<file path="config.mk">
export PLATFORM = ihp-sg13g2
export DESIGN_NAME = memory_access_stage
export DESIGN_NICKNAME = d
export VERILOG_FILES = /design/src/rtl/memory_access_stage_pkg.sv /design/src/rtl/memory_access_stage_byte_lane_unit.sv /design/src/rtl/memory_access_stage.sv
export SDC_FILE = /design/constraint.sdc
export NUM_CORES = 1
export LEC_CHECK = 0
export BUFFER_PORTS_ARGS = -buffer_cell sg13g2_buf_4
export CAP_MARGIN = 0
export CORE_UTILIZATION = 30
export CTS_BUF_LIST = sg13g2_buf_8 sg13g2_buf_16
export DETAILED_ROUTE_END_ITERATION = 12
export SKIP_LAST_GASP = 1
export SLEW_MARGIN = 20
export SYNTH_ARGS = -nofsm -noshare
export SYNTH_HDL_FRONTEND = slang
export SYNTH_SLANG_ARGS = --single-unit
export TNS_END_PERCENT = 30
</file>
<file path="constraint.sdc">
create_clock -name clk -period 1.9 [get_ports clk]
set_input_delay 0.095 -clock clk [delete_from_list [all_inputs] [get_ports clk]]
set_output_delay 0.095 -clock clk [all_outputs]
set_load 0.02 [all_outputs]
</file>
<file path="src/rtl/memory_access_stage_pkg.sv">
// Shared field positions, FSM encoding and byte-lane constants for the MEM stage.
// Latency: n/a (declarations only).
// Backpressure: n/a (declarations only).
package memory_access_stage_pkg;

  // writeBack control bits (Execute uses the same layout)
  localparam int WB_REG_WRITE  = 1;
  localparam int WB_MEM_TO_REG = 0;

  // memAccess control bits
  localparam int ACC_READ  = 2;
  localparam int ACC_WRITE = 1;
  localparam int ACC_BYTE  = 0;

  // byte-lane constants
  localparam logic [3:0] BE_WORD  = 4'b1111;
  localparam logic [3:0] BE_LANE0 = 4'b0001;
  localparam int         CNT_W    = 8;

  typedef enum logic {
    IDLE   = 1'b0,
    ACCESS = 1'b1
  } memState_t;

  // One-hot lane enable for a byte access at the given address offset.
  function automatic logic [3:0] laneMask(input logic [1:0] lane);
    return BE_LANE0 << lane;
  endfunction

endpackage

</file>
<file path="src/rtl/memory_access_stage_byte_lane_unit.sv">
// Byte-lane steering: lane enables, replicated store data, extracted/extended load data.
// Latency: purely combinational.
// Backpressure: none; follows its inputs.
module memory_access_stage_byte_lane_unit
  import memory_access_stage_pkg::*;
#(
  parameter int SIGNED_BYTE_LOAD = 0
) (
  input  logic [1:0]  laneSel,
  input  logic        isByte,
  input  logic [31:0] storeIn,
  input  logic [31:0] loadIn,
  output logic [3:0]  byteEnable,
  output logic [31:0] storeOut,
  output logic [31:0] loadOut
);

  logic [7:0] loadByte;

  // Word accesses pass straight through; byte accesses select/replicate one lane.
  always_comb begin
    byteEnable = isByte ? laneMask(laneSel) : BE_WORD;
    storeOut   = isByte ? {4{storeIn[7:0]}} : storeIn;
    loadByte   = loadIn[{laneSel, 3'b000} +: 8];
    if (!isByte) begin
      loadOut = loadIn;
    end else if (SIGNED_BYTE_LOAD != 0) begin
      loadOut = {{24{loadByte[7]}}, loadByte};
    end else begin
      loadOut = {24'h000000, loadByte};
    end
  end

endmodule

</file>
<file path="src/rtl/memory_access_stage.sv">
// MEM pipeline stage: word/byte loads and stores over a req/ack bus, registered MEM/WB outputs.
// Latency: 1 cycle for non-memory ops, >=2 cycles for memory ops (IDLE->ACCESS->complete).
// Backpressure: stall holds EX/MEM upstream from op acceptance until ack or ack timeout.
module memory_access_stage
  import memory_access_stage_pkg::*;
#(
  parameter int TIMEOUT          = 16,
  parameter int SIGNED_BYTE_LOAD = 0
) (
  input  logic        clk,
  input  logic        reset,
  input  logic [1:0]  exMemWriteBack,
  input  logic [2:0]  exMemAccess,
  input  logic [31:0] exMemResult,
  input  logic [31:0] exMemWriteData,
  input  logic [4:0]  exMemRd,
  output logic [31:0] memAddr,
  output logic [31:0] memWriteData,
  output logic [3:0]  memByteEnable,
  output logic        memWe,
  output logic        memReq,
  input  logic [31:0] memReadData,
  input  logic        memAck,
  output logic        stall,
  output logic        memWbRegWrite,
  output logic [4:0]  memWbRd,
  output logic [31:0] memWbData,
  output logic        busError,
  output logic [31:0] busErrorAddr
);

  localparam logic [CNT_W-1:0] LAST_COUNT = CNT_W'(TIMEOUT - 1);

  memState_t        state;
  logic [CNT_W-1:0] counter;

  logic        isRead;
  logic        isWrite;
  logic        isByte;
  logic        isOp;
  logic        isIllegal;
  logic        isMisaligned;
  logic        isFault;
  logic        isValidOp;
  logic        lastCycle;
  logic [31:0] loadData;

  assign isRead       = exMemAccess[ACC_READ];
  assign isWrite      = exMemAccess[ACC_WRITE];
  assign isByte       = exMemAccess[ACC_BYTE];
  assign isOp         = isRead ^ isWrite;
  assign isIllegal    = isRead & isWrite;
  assign isMisaligned = isOp & ~isByte & (exMemResult[1:0] != 2'b00);
  assign isFault      = isIllegal | isMisaligned;
  assign isValidOp    = isOp & ~isMisaligned;
  assign lastCycle    = (counter == LAST_COUNT);

  // EX/MEM inputs are held by stall, so the bus side is driven straight from them.
  assign memAddr = {exMemResult[31:2], 2'b00};

  memory_access_stage_byte_lane_unit #(
    .SIGNED_BYTE_LOAD(SIGNED_BYTE_LOAD)
  ) u_laneUnit (
    .laneSel   (exMemResult[1:0]),
    .isByte    (isByte),
    .storeIn   (exMemWriteData),
    .loadIn    (memReadData),
    .byteEnable(memByteEnable),
    .storeOut  (memWriteData),
    .loadOut   (loadData)
  );

  // Request and stall; gated by reset so they drop the moment reset rises.
  always_comb begin
    memReq = 1'b0;
    memWe  = 1'b0;
    stall  = 1'b0;
    if (!reset) begin
      if (state == ACCESS) begin
        memReq = 1'b1;
        memWe  = isWrite;
        stall  = ~(memAck | lastCycle);
      end else begin
        stall = isValidOp;
      end
    end
  end

  // FSM, timeout counter, MEM/WB register and sticky bus-error capture.
  always_ff @(negedge clk or posedge reset) begin
    if (reset) begin
      state         <= IDLE;
      counter       <= '0;
      memWbRegWrite <= 1'b0;
      memWbRd       <= '0;
      memWbData     <= '0;
      busError      <= 1'b0;
      busErrorAddr  <= '0;
    end else begin
      case (state)
        IDLE: begin
          memWbRd <= exMemRd;
          if (isFault) begin
            memWbRegWrite <= 1'b0;
            memWbData     <= '0;
            busError      <= 1'b1;
            if (!busError) busErrorAddr <= exMemResult;
          end else if (isValidOp) begin
            // Bubble while the access is in flight; the real result lands on completion.
            state         <= ACCESS;
            counter       <= '0;
            memWbRegWrite <= 1'b0;
            memWbData     <= '0;
          end else begin
            memWbRegWrite <= exMemWriteBack[WB_REG_WRITE];
            memWbData     <= exMemResult;
          end
        end
        ACCESS: begin
          if (memAck) begin
            state         <= IDLE;
            memWbRegWrite <= exMemWriteBack[WB_REG_WRITE];
            memWbRd       <= exMemRd;
            memWbData     <= (isRead & exMemWriteBack[WB_MEM_TO_REG]) ? loadData : exMemResult;
          end else if (lastCycle) begin
            state         <= IDLE;
            memWbRegWrite <= 1'b0;
            memWbRd       <= exMemRd;
            memWbData     <= '0;
            busError      <= 1'b1;
            if (!busError) busErrorAddr <= exMemResult;
          end else begin
            counter <= counter + 1'b1;
          end
        end
        default: state <= IDLE;
      endcase
    end
  end

endmodule

</file>
==> impl_results.md, run 1 <==
- Nets: 912
- Ant diodes: 0
- Antenna violations before repair: 0
- R2r startpoint: counter[1]
- Worst-Margin Slew: between 0.2 and 0.25 ns
- GR Util All Layers: under 10%
- Pins over their fanout limit: 1
- Row cnt: 40
- Max_slew headroom: 91.0%
- Max Cap Viol: 0
- Iteration-0 DRC Markers: 224
- Status: finished with violations
- Count of cell types in the netlist: 28
- Hold Path Depth: 2
- Worst Clk Skew: about 0.012 ns
- Number of fillers in the final layout: ~1300
- Clock sink total: 80
- Yosys warns: 1
- Gr ovfl total: 0
- First-pass DRT Iterations: 4
- Crit end category: output pin
- Hold path startpoint: memWbData[14]
- Io pins: 251
- Initial Util: 31.0%
- CTS Root Cell: buf_8
- Max clock buf depth: 2
- CP required: about 1.8 ns
- Routed len/inst: 29.4 um
- DR vias: roughly 4200
- Final setup viols: 3
- Startpoint Class: flop
- CORE AREA: 23400 um^2
- P&R area growth vs syn: 72.5%
- Area occupied by multi-input gates: roughly 2700 um^2
- Horiz. Die Dim: 191 um
- Overall routed net length: about 24 mm
- PortBufs: about 250
- Num CTS Buffers: 17
- Antenna Nets Post-Route: 0
- Pin count of the biggest net entering global routing: 17
- Drc violations: 0
- Global-route wire length before repair: between 30 and 40 mm
- Hold Violations, Final: 0
- Clk slew on worst S/H paths: roughly 0.030 ns
- Fin. max-slew vios: 0
- RSZ-0062 raised after global routing: true
- Reg-to-reg endpoint: busErrorAddr[11]
- Share of cells above drive strength 1: about two fifths
- Sequential Area: around 4000 um^2
- Mapped Area: approximately 7300 um^2
- Final Wtd Congestion: approximately 0.62
- Sequential fraction of the synthesis area: between 50% and 60%
- Latest clock arrival within the worst-skew pair: approximately 0.32 ns
- Worst R2R Path Depth: 8
- Drt via density: between 5 and 6
- Failing checks: max-fanout violations, negative setup slack
- Kind of critical path: reg2out
- CTS Hold Bufs: 0
- DIE AREA: between 30000 and 40000 um^2
- Hold crit path type: reg2reg
- Tap Count: 0
- TritonCTS clock tree: built
- Place WS: -0.144 ns
- PD cells: 499 nW/um^2
- Syn avg cell area: ~17 um^2
- Die H: around 190 um
- Worst R2R Setup Slack: between 0.5 and 0.6 ns
- Worst hold endpoint: memWbData[14]
- PnR worst setup slack: -0.237 ns
- CP Data Arrival Time: approximately 2 ns
- Number of H-tree levels: 4
- Final Util: a little over half
- Yosys reg bits: 80
- DP Wirelength: 19.7 mm
- Leak Pwr: roughly 800 nW
- Worst vdd ir: 11.9 mV
- Crit-path max FO: 3
- Vias in the first global route: 4403
- Syn Inst Count: between 400 and 500
## logic make-up (layout without fill, tap and decap cells)
| family | count (synthesis) | in the layout | synth area share, % |
|---|---|---|---|
| compound gates | 105 | 105 | 14.2 |
| xor+xnor | 4 | 4 | 0.800 |
| buf+inv | 93 | 467 | 9.27 |
| flops | 80 | 80 | 54.0 |
| mux | 37 | 37 | 9.25 |
| other cells | 1 | 2 | 0.100 |
| simple gates | 106 | 106 | 12.3 |
## power by group
group          internal, W  switching [W]
clock              0.00139       0.000783
sequential         0.00268       0.000116
combinational     0.000668       0.000606
## synthesized netlist by cell type
master    count  area, um^2
a21o_1        1        12.7
nand3b_1      4        50.8
nor4_2        1        21.8
nor3_2        1        16.3
xnor2_1       2        29.0
a21oi_1      11        99.8
and2_1       10        90.7
nor2b_1       1        9.07
inv_2         1        7.26
nand3_1      10        90.7
or2_1         2        18.1
nand2b_1      2        18.1
o21ai_1      51         463
and4_1        1        14.5
tielo         1        7.26
nor2_1        7        50.8
inv_1        28         152
nand4_1       4        43.5
a22oi_1      41         445
or4_1         1        14.5
buf_8         3        70.8
a221oi_1      1        14.5
dfrbpq_1     80        3920
nor2_2        2        21.8
nand2_1      60         435
xor2_1        2        29.0
buf_1        61         443
mux2_1       37         671
## metal layers
layer,up-vias,wire length (um),track usage [%]
Metal1,2253,-,-
Metal2,1859,11800,20.7
Metal3,67,11300,14.5
Metal4,0,413,0
Metal5,-,0,0
## how the worst max path moves through the flow
stage	startpoint	endpoint	slack [ns]	depth (start not counted)
6_report	counter[7]	stall	-0.24	5
5_1_grt	counter[7]	stall	-0.33	5
4_1_cts	counter[7]	stall	-0.31	6
3_5_place_dp	memAck	busErrorAddr[31]	-0.14	8
3_3_place_gp	memAck	busErrorAddr[9]	-0.10	8
2_1_floorplan	memAck	busErrorAddr[1]	-0.05	6
## per-stage QoR
step / TNS, ns / hold WS [ns] / area [um^2] / instances / total power [W]
3_5_place_dp: -6.53 / 0.276 / 11300 / 703 / 0.00428
4_1_cts: -0.540 / 0.285 / 12500 / 801 / 0.00628
2_1_floorplan: -1.61 / 0.251 / 7280 / 427 / 0.00349
3_3_place_gp: -4.44 / 0.274 / 11300 / 703 / 0.00426
6_report: -0.411 / 0.282 / 12500 / 801 / 0.00625
5_1_grt: -0.703 / 0.293 / 12500 / 801 / 0.00651
## layout by cell type (no fill, tap or decap)
cell      instances
or2_1             2
a221oi_1          1
buf_1            63
or4_1             1
nor2_1            7
nor4_2            1
buf_8            13
nand3_1          10
mux2_1           37
nand3b_1          4
a22oi_1          41
nand2b_1          2
and4_1            1
xor2_1            2
a21oi_2           2
inv_1           106
nor3_2            1
a21oi_1           9
nand4_1           4
nor2b_1           1
buf_16           17
dfrbpq_2          2
a21o_1            1
nor2_2            2
nand2_1          60
dfrbpq_1         78
xnor2_1           2
inv_2             1
buf_4           252
buf_2            14
inv_4             1
tielo             2
and2_1           10
o21ai_1          51
## state kept, by name, summed over array words and instances, names as in the netlist
name           count
busErrorAddr      32
memWbData         32
counter            8
memWbRd            5
busError           1
memWbRegWrite      1
state              1
## area by class of cell
type                            instances  area share [%]
Clock buffer                           17            5.98
Clock inverter                         80            3.48
Inverter                               28            1.27
Multi-Input combinational cell        252            21.3
Sequential cell                        80            31.3
Tie cell                                2           0.116
Timing Repair Buffer                  342            36.5
## critical path, cell delays in order (launching register included)
cell	delay, ns
dfrbpq_2	0.18
nor4_2	0.19
a21oi_2	0.11
or2_1	0.13
and2_1	0.08
buf_4	0.08
## what timing repair did
item                                    CTS  global route
endpoints found under the setup margin    3             3
setup buffers                             2             1
resized for setup                         2             2
pin swaps                                 0             4
gates cloned                              0             0
(Power assumes the default switching activity.)
==> run 2: changes to the inputs <==
--- a/config.mk
+++ b/config.mk
@@ -7,9 +7,12 @@
 export LEC_CHECK = 0
 export BUFFER_PORTS_ARGS = -buffer_cell sg13g2_buf_4
 export CAP_MARGIN = 0
+export CELL_PAD_IN_SITES_DETAIL_PLACEMENT = 0
+export CELL_PAD_IN_SITES_GLOBAL_PLACEMENT = 1
 export CORE_UTILIZATION = 30
 export CTS_BUF_LIST = sg13g2_buf_8 sg13g2_buf_16
 export DETAILED_ROUTE_END_ITERATION = 12
+export PLACE_DENSITY_LB_ADDON = 0.1
 export SKIP_LAST_GASP = 1
 export SLEW_MARGIN = 20
 export SYNTH_ARGS = -nofsm -noshare
==> run 2 against run 1 <==
The flow still finishes with violations (max-fanout violations, negative setup slack). Utilization up 0.15 points. Final area up 0.29%. Sequential power barely moved. Setup slack worse by 0.096 ns. Register-to-register slack barely moved. First-iteration DRC count decreased by 18%. Routed wire length grew 2.0%. Critical path depth up 1. Die area did not move. Sequential cell count is the same. Hold slack better by 0.00069 ns. Via count shrank 1.9%. Critical path type unchanged.
==> impl_results.md, run 2 (synthesis gave the netlist of run 1 again) <==
- GR Util All Layers: 9.00% (was 8.66%)
- Post-Layout Cell Count: 795 (was 801)
- Tap Count: 0 (unchanged)
- PD cells: 499 nW/um^2 (about the same)
- CORE AREA: 23400 um^2 (unchanged)
- Antenna Nets Post-Route: 0 (unchanged)
- Number of H-tree levels: 4 (unchanged)
- Max incr delay on CP: 0.20 ns (was 0.19 ns)
- Iteration-0 DRC Markers: 183 (was 224)
- Overall routed net length: 24.0 mm (was 23.6 mm)
- Latest clock arrival within the worst-skew pair: 0.31 ns (was 0.32 ns)
- Max Cap Viol: 0 (unchanged)
- DR WL Metal4: 138 um (was 413 um)
- Post-Place Cells: 695 (was 703)
- Final setup viols: 2 (was 3)
- Most frequent cells in the layout: 257 x buf_4, 106 x inv_1, 78 x dfrbpq_1 (was 252 x buf_4, 106 x inv_1, 78 x dfrbpq_1)
- Slowest CP cell: nor4_2 (unchanged)
- CTS Root Cell: buf_8 (unchanged)
- Placed cell area: 11300 um^2 (about the same)
- Share of cells above drive strength 1: 38.9% (was 38.2%)
- Status: finished with violations (unchanged)
- Startpoint Class: flop (unchanged)
- Pins over their fanout limit: 1 (unchanged)
- Hold Violations, Final: 0 (unchanged)
- Die H: 191 um (unchanged)
- Metal3 wire len: 11.5 mm (was 11.3 mm)
- Hold crit path type: reg2reg (unchanged)
- DP Wirelength: 20.0 mm (was 19.7 mm)
- Drt via density: 5.16 (was 5.22)
- Biggest regs: busErrorAddr: 32 flops, memWbData: 32 flops, counter: 8 flops (unchanged)
- Worst-Margin Slew: 0.250 ns (was 0.227 ns)
- Worst path bufs/invs: 2 (was 1)
- Leak Pwr: 800 nW (about the same)
- Clock sink total: 80 (unchanged)
- Commonest non-fill, non-tap cell in the layout: buf_4 (unchanged)
- Worst path top cell family by delay: simple AND/OR/NAND/NOR gates (unchanged)
- Failing checks: max-fanout violations, negative setup slack (unchanged)
- Antenna violations before repair: 0 (unchanged)
- Row cnt: 40 (unchanged)
- Metal3 Track Usage GR: 15.1% (was 14.5%)
- Max_slew headroom: 90.0% (was 91.0%)
- CTS Hold Bufs: 0 (unchanged)
- Global-route wire length before repair: 35.8 mm (was 34.3 mm)
- Initial Util: 31.0% (unchanged)
- Vias in the first global route: 4604 (was 4403)
- Clk slew on worst S/H paths: 0.02 ns (was 0.03 ns)
- GR peak layer: Metal2 (unchanged)
- PortBufs: 248 (unchanged)
- Wl on Metal2: 12.4 mm (was 11.8 mm)
- P&R area growth vs syn: 73.0% (was 72.5%)
- RSZ-0062 raised after global routing: true (unchanged)
- DR vias: 4099 (was 4179)
- Metal2 GRT Util: 21.5% (was 20.7%)
- CP Data Arrival Time: 2.14 ns (was 2.04 ns)
- Kind of critical path: reg2out (unchanged)
- Ant diodes: 0 (unchanged)
- Worst vdd ir: 4.54 mV (was 11.9 mV)
- Pin count of the biggest net entering global routing: 17 (unchanged)
- Nets: 906 (was 912)
- Worst Clk Skew: 0.0113 ns (was 0.0117 ns)
- Horiz. Die Dim: 191 um (unchanged)
- Global-route Metal4 utilization: 0% (unchanged)
- Io pins: 251 (unchanged)
- Num CTS Buffers: 17 (unchanged)
- DIE AREA: 36300 um^2 (unchanged)
- Gr ovfl total: 0 (unchanged)
- Max clock buf depth: 2 (unchanged)
- Drc violations: 0 (unchanged)
- Crit-path max FO: 2 (was 3)
- Routed len/inst: 30.2 um (was 29.4 um)
- TNS Setup: -0.413 ns (was -0.411 ns)
- Design area: 12600 um^2 (was 12500 um^2)
- PnR worst setup slack: -0.333 ns (was -0.237 ns)
- Fin. max-slew vios: 0 (unchanged)
- CP cell instances: nor4_2 > a21oi_1 > buf_2 > or2_1 > and2_1 > buf_4 (was nor4_2 > a21oi_2 > or2_1 > and2_1 > buf_4)
- CP required: 1.80 ns (about the same)
- Final Wtd Congestion: 0.645 (was 0.625)
- Crit end category: output pin (unchanged)
- First-pass DRT Iterations: 4 (unchanged)
- TritonCTS clock tree: built (unchanged)
run 2: changes by cell type in the layout (fill, tap and decap cells not counted), sizes merged:
cell	change
buf	-6
run 2: layout make-up:
type | instances | area [um^2]
clock buffer | 17 | 749
clock inverter | 80 | 435
fill | 1314 | 10900
inverter | 28 | 160
multi-input combinational | 252 | 2670
sequential | 80 | 3920
tie | 2 | 14.5
timing repair buffer | 336 | 4610
run 2: final timing paths:
path / from / end / slack, ns / cells past startpoint
hold / removal: memWbData[9] / memWbData[9] / 0.28 / 2
setup / recovery: counter[7] / stall / -0.33 / 6
max in group asynchronous: reset / busErrorAddr[0] / 0.58 / 4
hold reg to reg: memWbData[9] / memWbData[9] / 0.28 / 2
min in group asynchronous: reset / memWbData[22] / 0.98 / 2
setup reg to reg: counter[1] / busErrorAddr[0] / 0.52 / 8
run 2: per-layer routing:
metal	vias to the layer above	share of wire [%]
Metal1	2240	-
Metal2	1824	52
Metal3	35	48
Metal4	0	0.57
Metal5	-	0
run 2: metrics by stage:
stage               setup slack (ns)  hold slack, ns  total power [W]  utilization (%)
global placement              -0.156           0.273          0.00429             48.4
global route                  -0.400           0.304          0.00656             53.6
floorplan                    -0.0540           0.251          0.00349                -
CTS                           -0.288           0.287          0.00631             53.9
detailed placement            -0.185           0.277          0.00430             48.4
finish                        -0.333           0.283          0.00626             53.6
run 2: worst register-to-register path, delay by kind of cell, from the launching register on:
kind	cells	stage delay, ns
AND/OR/NAND/NOR	3	0.46
buffers and inverters	3	0.34
flip-flops	1	0.18
multiplexers	1	0.16
AO/OA/AOI/OAI	1	0.12
run 2: timing repair:
action,4_1_cts,5_1_grt
resized for setup,2,0
setup buffers,14,0
pin swaps,2,1
setup endpoints to repair,3,15
run 2: power breakdown:
group	internal [W]	switching, W	total [W]
Sequential	0.00268	0.000117	0.00280
Combinational	0.000688	0.000598	0.00129
Clock	0.00139	0.000784	0.00218
==> run 3: changes to the inputs <==
--- a/config.mk
+++ b/config.mk
@@ -5,6 +5,7 @@
 export SDC_FILE = /design/constraint.sdc
 export NUM_CORES = 1
 export LEC_CHECK = 0
+export ABC_AREA = 1
 export BUFFER_PORTS_ARGS = -buffer_cell sg13g2_buf_4
 export CAP_MARGIN = 0
 export CELL_PAD_IN_SITES_DETAIL_PLACEMENT = 0
==> run 3 against run 2 <==
The run still ends with max-fanout violations, negative setup slack unresolved. Die area up 9.3%. Non-clock buffer count increased by 42. Via count grew 24%. Highest routed layer is now Metal5. Critical path type unchanged. Combinational power grew 17%.
==> impl_results.md, run 3 <==
- Routed len/inst: 28.7 um (was 30.2 um)
- Leading area contributor after synthesis: dfrbpq_1 (unchanged)
- First-pass DRT Iterations: 4 (unchanged)
- Kind of critical path: reg2out (unchanged)
- Commonest non-fill, non-tap cell in the layout: buf_4 (unchanged)
- Ant diodes: 0 (unchanged)
- Horiz. Die Dim: 199 um (was 191 um)
- Antenna violations before repair: 0 (unchanged)
- Failing checks: max-fanout violations, negative setup slack (unchanged)
- Count leader, synth: nand2_1 (was dfrbpq_1)
- Iteration-0 DRC Markers: 205 (was 183)
- Compound-gate portion of the synthesized area: 8.60% (was 14.2%)
- Max incr delay on CP: 0.18 ns (was 0.20 ns)
- Crit-path max FO: 2 (unchanged)
- Io pins: 251 (unchanged)
- Simple logic cell fraction of the synthesized area: 30.1% (was 12.3%)
- Design area: 13500 um^2 (was 12600 um^2)
- TritonCTS clock tree: built (unchanged)
- CP cell instances: inv_2 > nand2_2 > nor2_2 > nand2_2 > nand2_2 > nor2_2 > nor2b_2 > nor2_2 > buf_4 (was nor4_2 > a21oi_1 > buf_2 > or2_1 > and2_1 > buf_4)
- Antenna Nets Post-Route: 0 (unchanged)
- Latest clock arrival within the worst-skew pair: 0.31 ns (about the same)
- Max clock buf depth: 2 (unchanged)
- Number of H-tree levels: 4 (unchanged)
- Fin Hold WS: 0.290 ns (was 0.283 ns)
- Largest family of logic cells by synthesized area: simple AND/OR/NAND/NOR gates (was compound AO/OA/AOI/OAI gates)
- Syn avg cell area: 14.0 um^2 (was 17.0 um^2)
- Share of cells above drive strength 1: 34.7% (was 38.9%)
- Count of cell types in the netlist: 26 (was 28)
- CORE AREA: 26600 um^2 (was 23400 um^2)
- CTS Root Cell: buf_8 (unchanged)
- RSZ-0062 raised after global routing: true (unchanged)
- Final Wtd Congestion: 0.659 (was 0.645)
- Die H: 199 um (was 191 um)
- Slowest CP cell: dfrbpq_2 (was nor4_2)
- Pins over their fanout limit: 1 (unchanged)
- Nets: 1089 (was 906)
- DIE AREA: 39700 um^2 (was 36300 um^2)
- Gr ovfl total: 0 (unchanged)
- Drc violations: 0 (unchanged)
- Global-route wire length before repair: 41.0 mm (was 35.8 mm)
- Most common library cells after synthesis: 224 x nand2_1, 80 x dfrbpq_1, 48 x buf_1 (was 80 x dfrbpq_1, 61 x buf_1, 60 x nand2_1)
- Global-route Metal4 utilization: 0.201% (was 0%)
- Initial Util: 30.4% (was 31.0%)
- DR vias: 5064 (was 4099)
- P&R area growth vs syn: 67.0% (was 73.0%)
- Biggest regs: busErrorAddr: 32 flops, memWbData: 32 flops, counter: 8 flops (unchanged)
- Worst Clk Skew: 0.00833 ns (was 0.0113 ns)
- Worst-Margin Slew: 0.226 ns (was 0.250 ns)
- Mapped Area: 8090 um^2 (was 7260 um^2)
- PortBufs: 248 (unchanged)
- Row cnt: 43 (was 40)
- PnR worst setup slack: -0.158 ns (was -0.333 ns)
- Worst path bufs/invs: 2 (unchanged)
- CP Data Arrival Time: 1.96 ns (was 2.14 ns)
- GR peak layer: Metal2 (unchanged)
- Vias in the first global route: 5333 (was 4604)
- Overall routed net length: 28.1 mm (was 24.0 mm)
- Ys flop type: dfrbpq_1 (unchanged)
- Syn Inst Count: 576 (was 426)
- Tap Count: 0 (unchanged)
- Max_slew headroom: 91.0% (was 90.0%)
- Final Util: 50.8% (was 53.6%)
- Multiplexer share of the synthesized area: 0% (was 9.25%)
- Place WS: -0.108 ns (was -0.185 ns)
- DP Wirelength: 23.2 mm (was 20.0 mm)
- Yosys warns: 1 (unchanged)
- Max Cap Viol: 0 (unchanged)
- Worst R2R Path Depth: 18 (was 8)
- Metal2 GRT Util: 23.4% (was 21.5%)
- Worst path top cell family by delay: simple AND/OR/NAND/NOR gates (unchanged)
- Worst vdd ir: 18.4 mV (was 4.54 mV)
- Pin count of the biggest net entering global routing: 17 (unchanged)
- Final setup viols: 3 (was 2)
- Status: finished with violations (unchanged)
- Leak Pwr: 927 nW (was 800 nW)
- Yosys reg bits: 80 (unchanged)
- Levels on crit path: 9 (was 6)
- Clock sink total: 80 (unchanged)
- Hold Path Depth: 2 (unchanged)
- Most frequent cells in the layout: 259 x buf_4, 218 x nand2_1, 118 x inv_1 (was 257 x buf_4, 106 x inv_1, 78 x dfrbpq_1)
- GR Util All Layers: 9.43% (was 9.00%)
- Hold Violations, Final: 0 (unchanged)
- Startpoint Class: flop (unchanged)
- Metal3 Track Usage GR: 15.0% (was 15.1%)
- CP required: 1.80 ns (about the same)
- Crit end category: output pin (unchanged)
- Num CTS Buffers: 17 (unchanged)
- Clk slew on worst S/H paths: 0.02 ns (about the same)
- XOR/XNOR Fraction of Synth Area: 0% (was 0.800%)
- Worst R2R Setup Slack: 0.27 ns (was 0.52 ns)
- Hold crit path type: reg2reg (unchanged)
- Largest cells by area after synthesis: dfrbpq_1 48%, nand2_1 20%, o21ai_1 4.7% (was dfrbpq_1 54%, mux2_1 9.2%, o21ai_1 6.4%)
- Sequential fraction of the synthesis area: 48.5% (was 54.0%)
- PD cells: 486 nW/um^2 (was 499 nW/um^2)
- Top cell type's share of synthesized area: 48.5% (was 54.0%)
- Placed cell area: 12000 um^2 (was 11300 um^2)
- Fin. max-slew vios: 0 (unchanged)
- Drt via density: 5.18 (was 5.16)
-- run 3: changes by cell type after synthesis, sizes merged, moves of 9 or more --
cell	change
nand3	+11
a22oi	-17
o21ai	-9
mux2	-37
inv	+17
nand4	+30
nand2	+169
buf	+9
-- run 3: logic make-up (layout without fill, tap and decap cells) --
family	count (synthesis)	after routing
DFF	80	80
other	1	2
buffers and inverters	119	520
AOI/OAI and AO/OA	71	71
and+or+nand+nor	305	305
-- run 3: power by group --
group	total [W]	internal [W]	switching (W)
clock network	0.00219	0.00139	0.000794
logic	0.00151	0.000759	0.000751
registers	0.00287	0.00274	0.000137
-- run 3: worst paths after layout --
| kind | start | endpoint |
|---|---|---|
| min | memWbData[8] | memWbData[8] |
| max | counter[4] | stall |
| max in group asynchronous | reset | busErrorAddr[18] |
| max reg2reg | counter[3] | counter[7] |
| min reg2reg | memWbData[8] | memWbData[8] |
| min in group asynchronous | reset | busErrorAddr[4] |
-- run 3: cell type report --
type | instances | area, um^2
multi-input cells | 376 | 3180
tie cells | 2 | 14.5
flip-flops and latches | 80 | 3920
fillers | 1622 | 13100
clock inverters | 80 | 435
repair buffers | 378 | 4950
inverters | 45 | 261
clock buffers | 17 | 749
-- run 3: through the flow --
step	power [W]	TNS (ns)	cells
2_1_floorplan	0.00367	0	577
3_3_place_gp	0.00454	-2.49	857
3_5_place_dp	0.00456	-3.85	857
4_1_cts	0.00659	-3.22	989
5_1_grt	0.00687	-0.952	978
6_report	0.00657	-0.264	978
-- run 3: worst min-delay path, stage by stage, from the launching register on --
cell and delay [ns]:
dfrbpq_1 0.18, nand2_1 0.04, nand2_1 0.04
-- run 3: timing repair --
| action | 4_1_cts | 5_1_grt |
|---|---|---|
| pin swaps | 3 | 7 |
| hold buffers | 0 | 0 |
| setup buffers | 37 | 4 |
| setup endpoints to repair | 3 | 42 |
| endpoints found under the hold margin | 0 | 0 |
| resized for setup | 16 | 14 |
-- run 3: layer usage --
layer   up-vias  routed length [um]
Metal1     2703                   -
Metal3       77               12500
Metal2     2279               15000
Metal5        -                  46
Metal4        5                 491
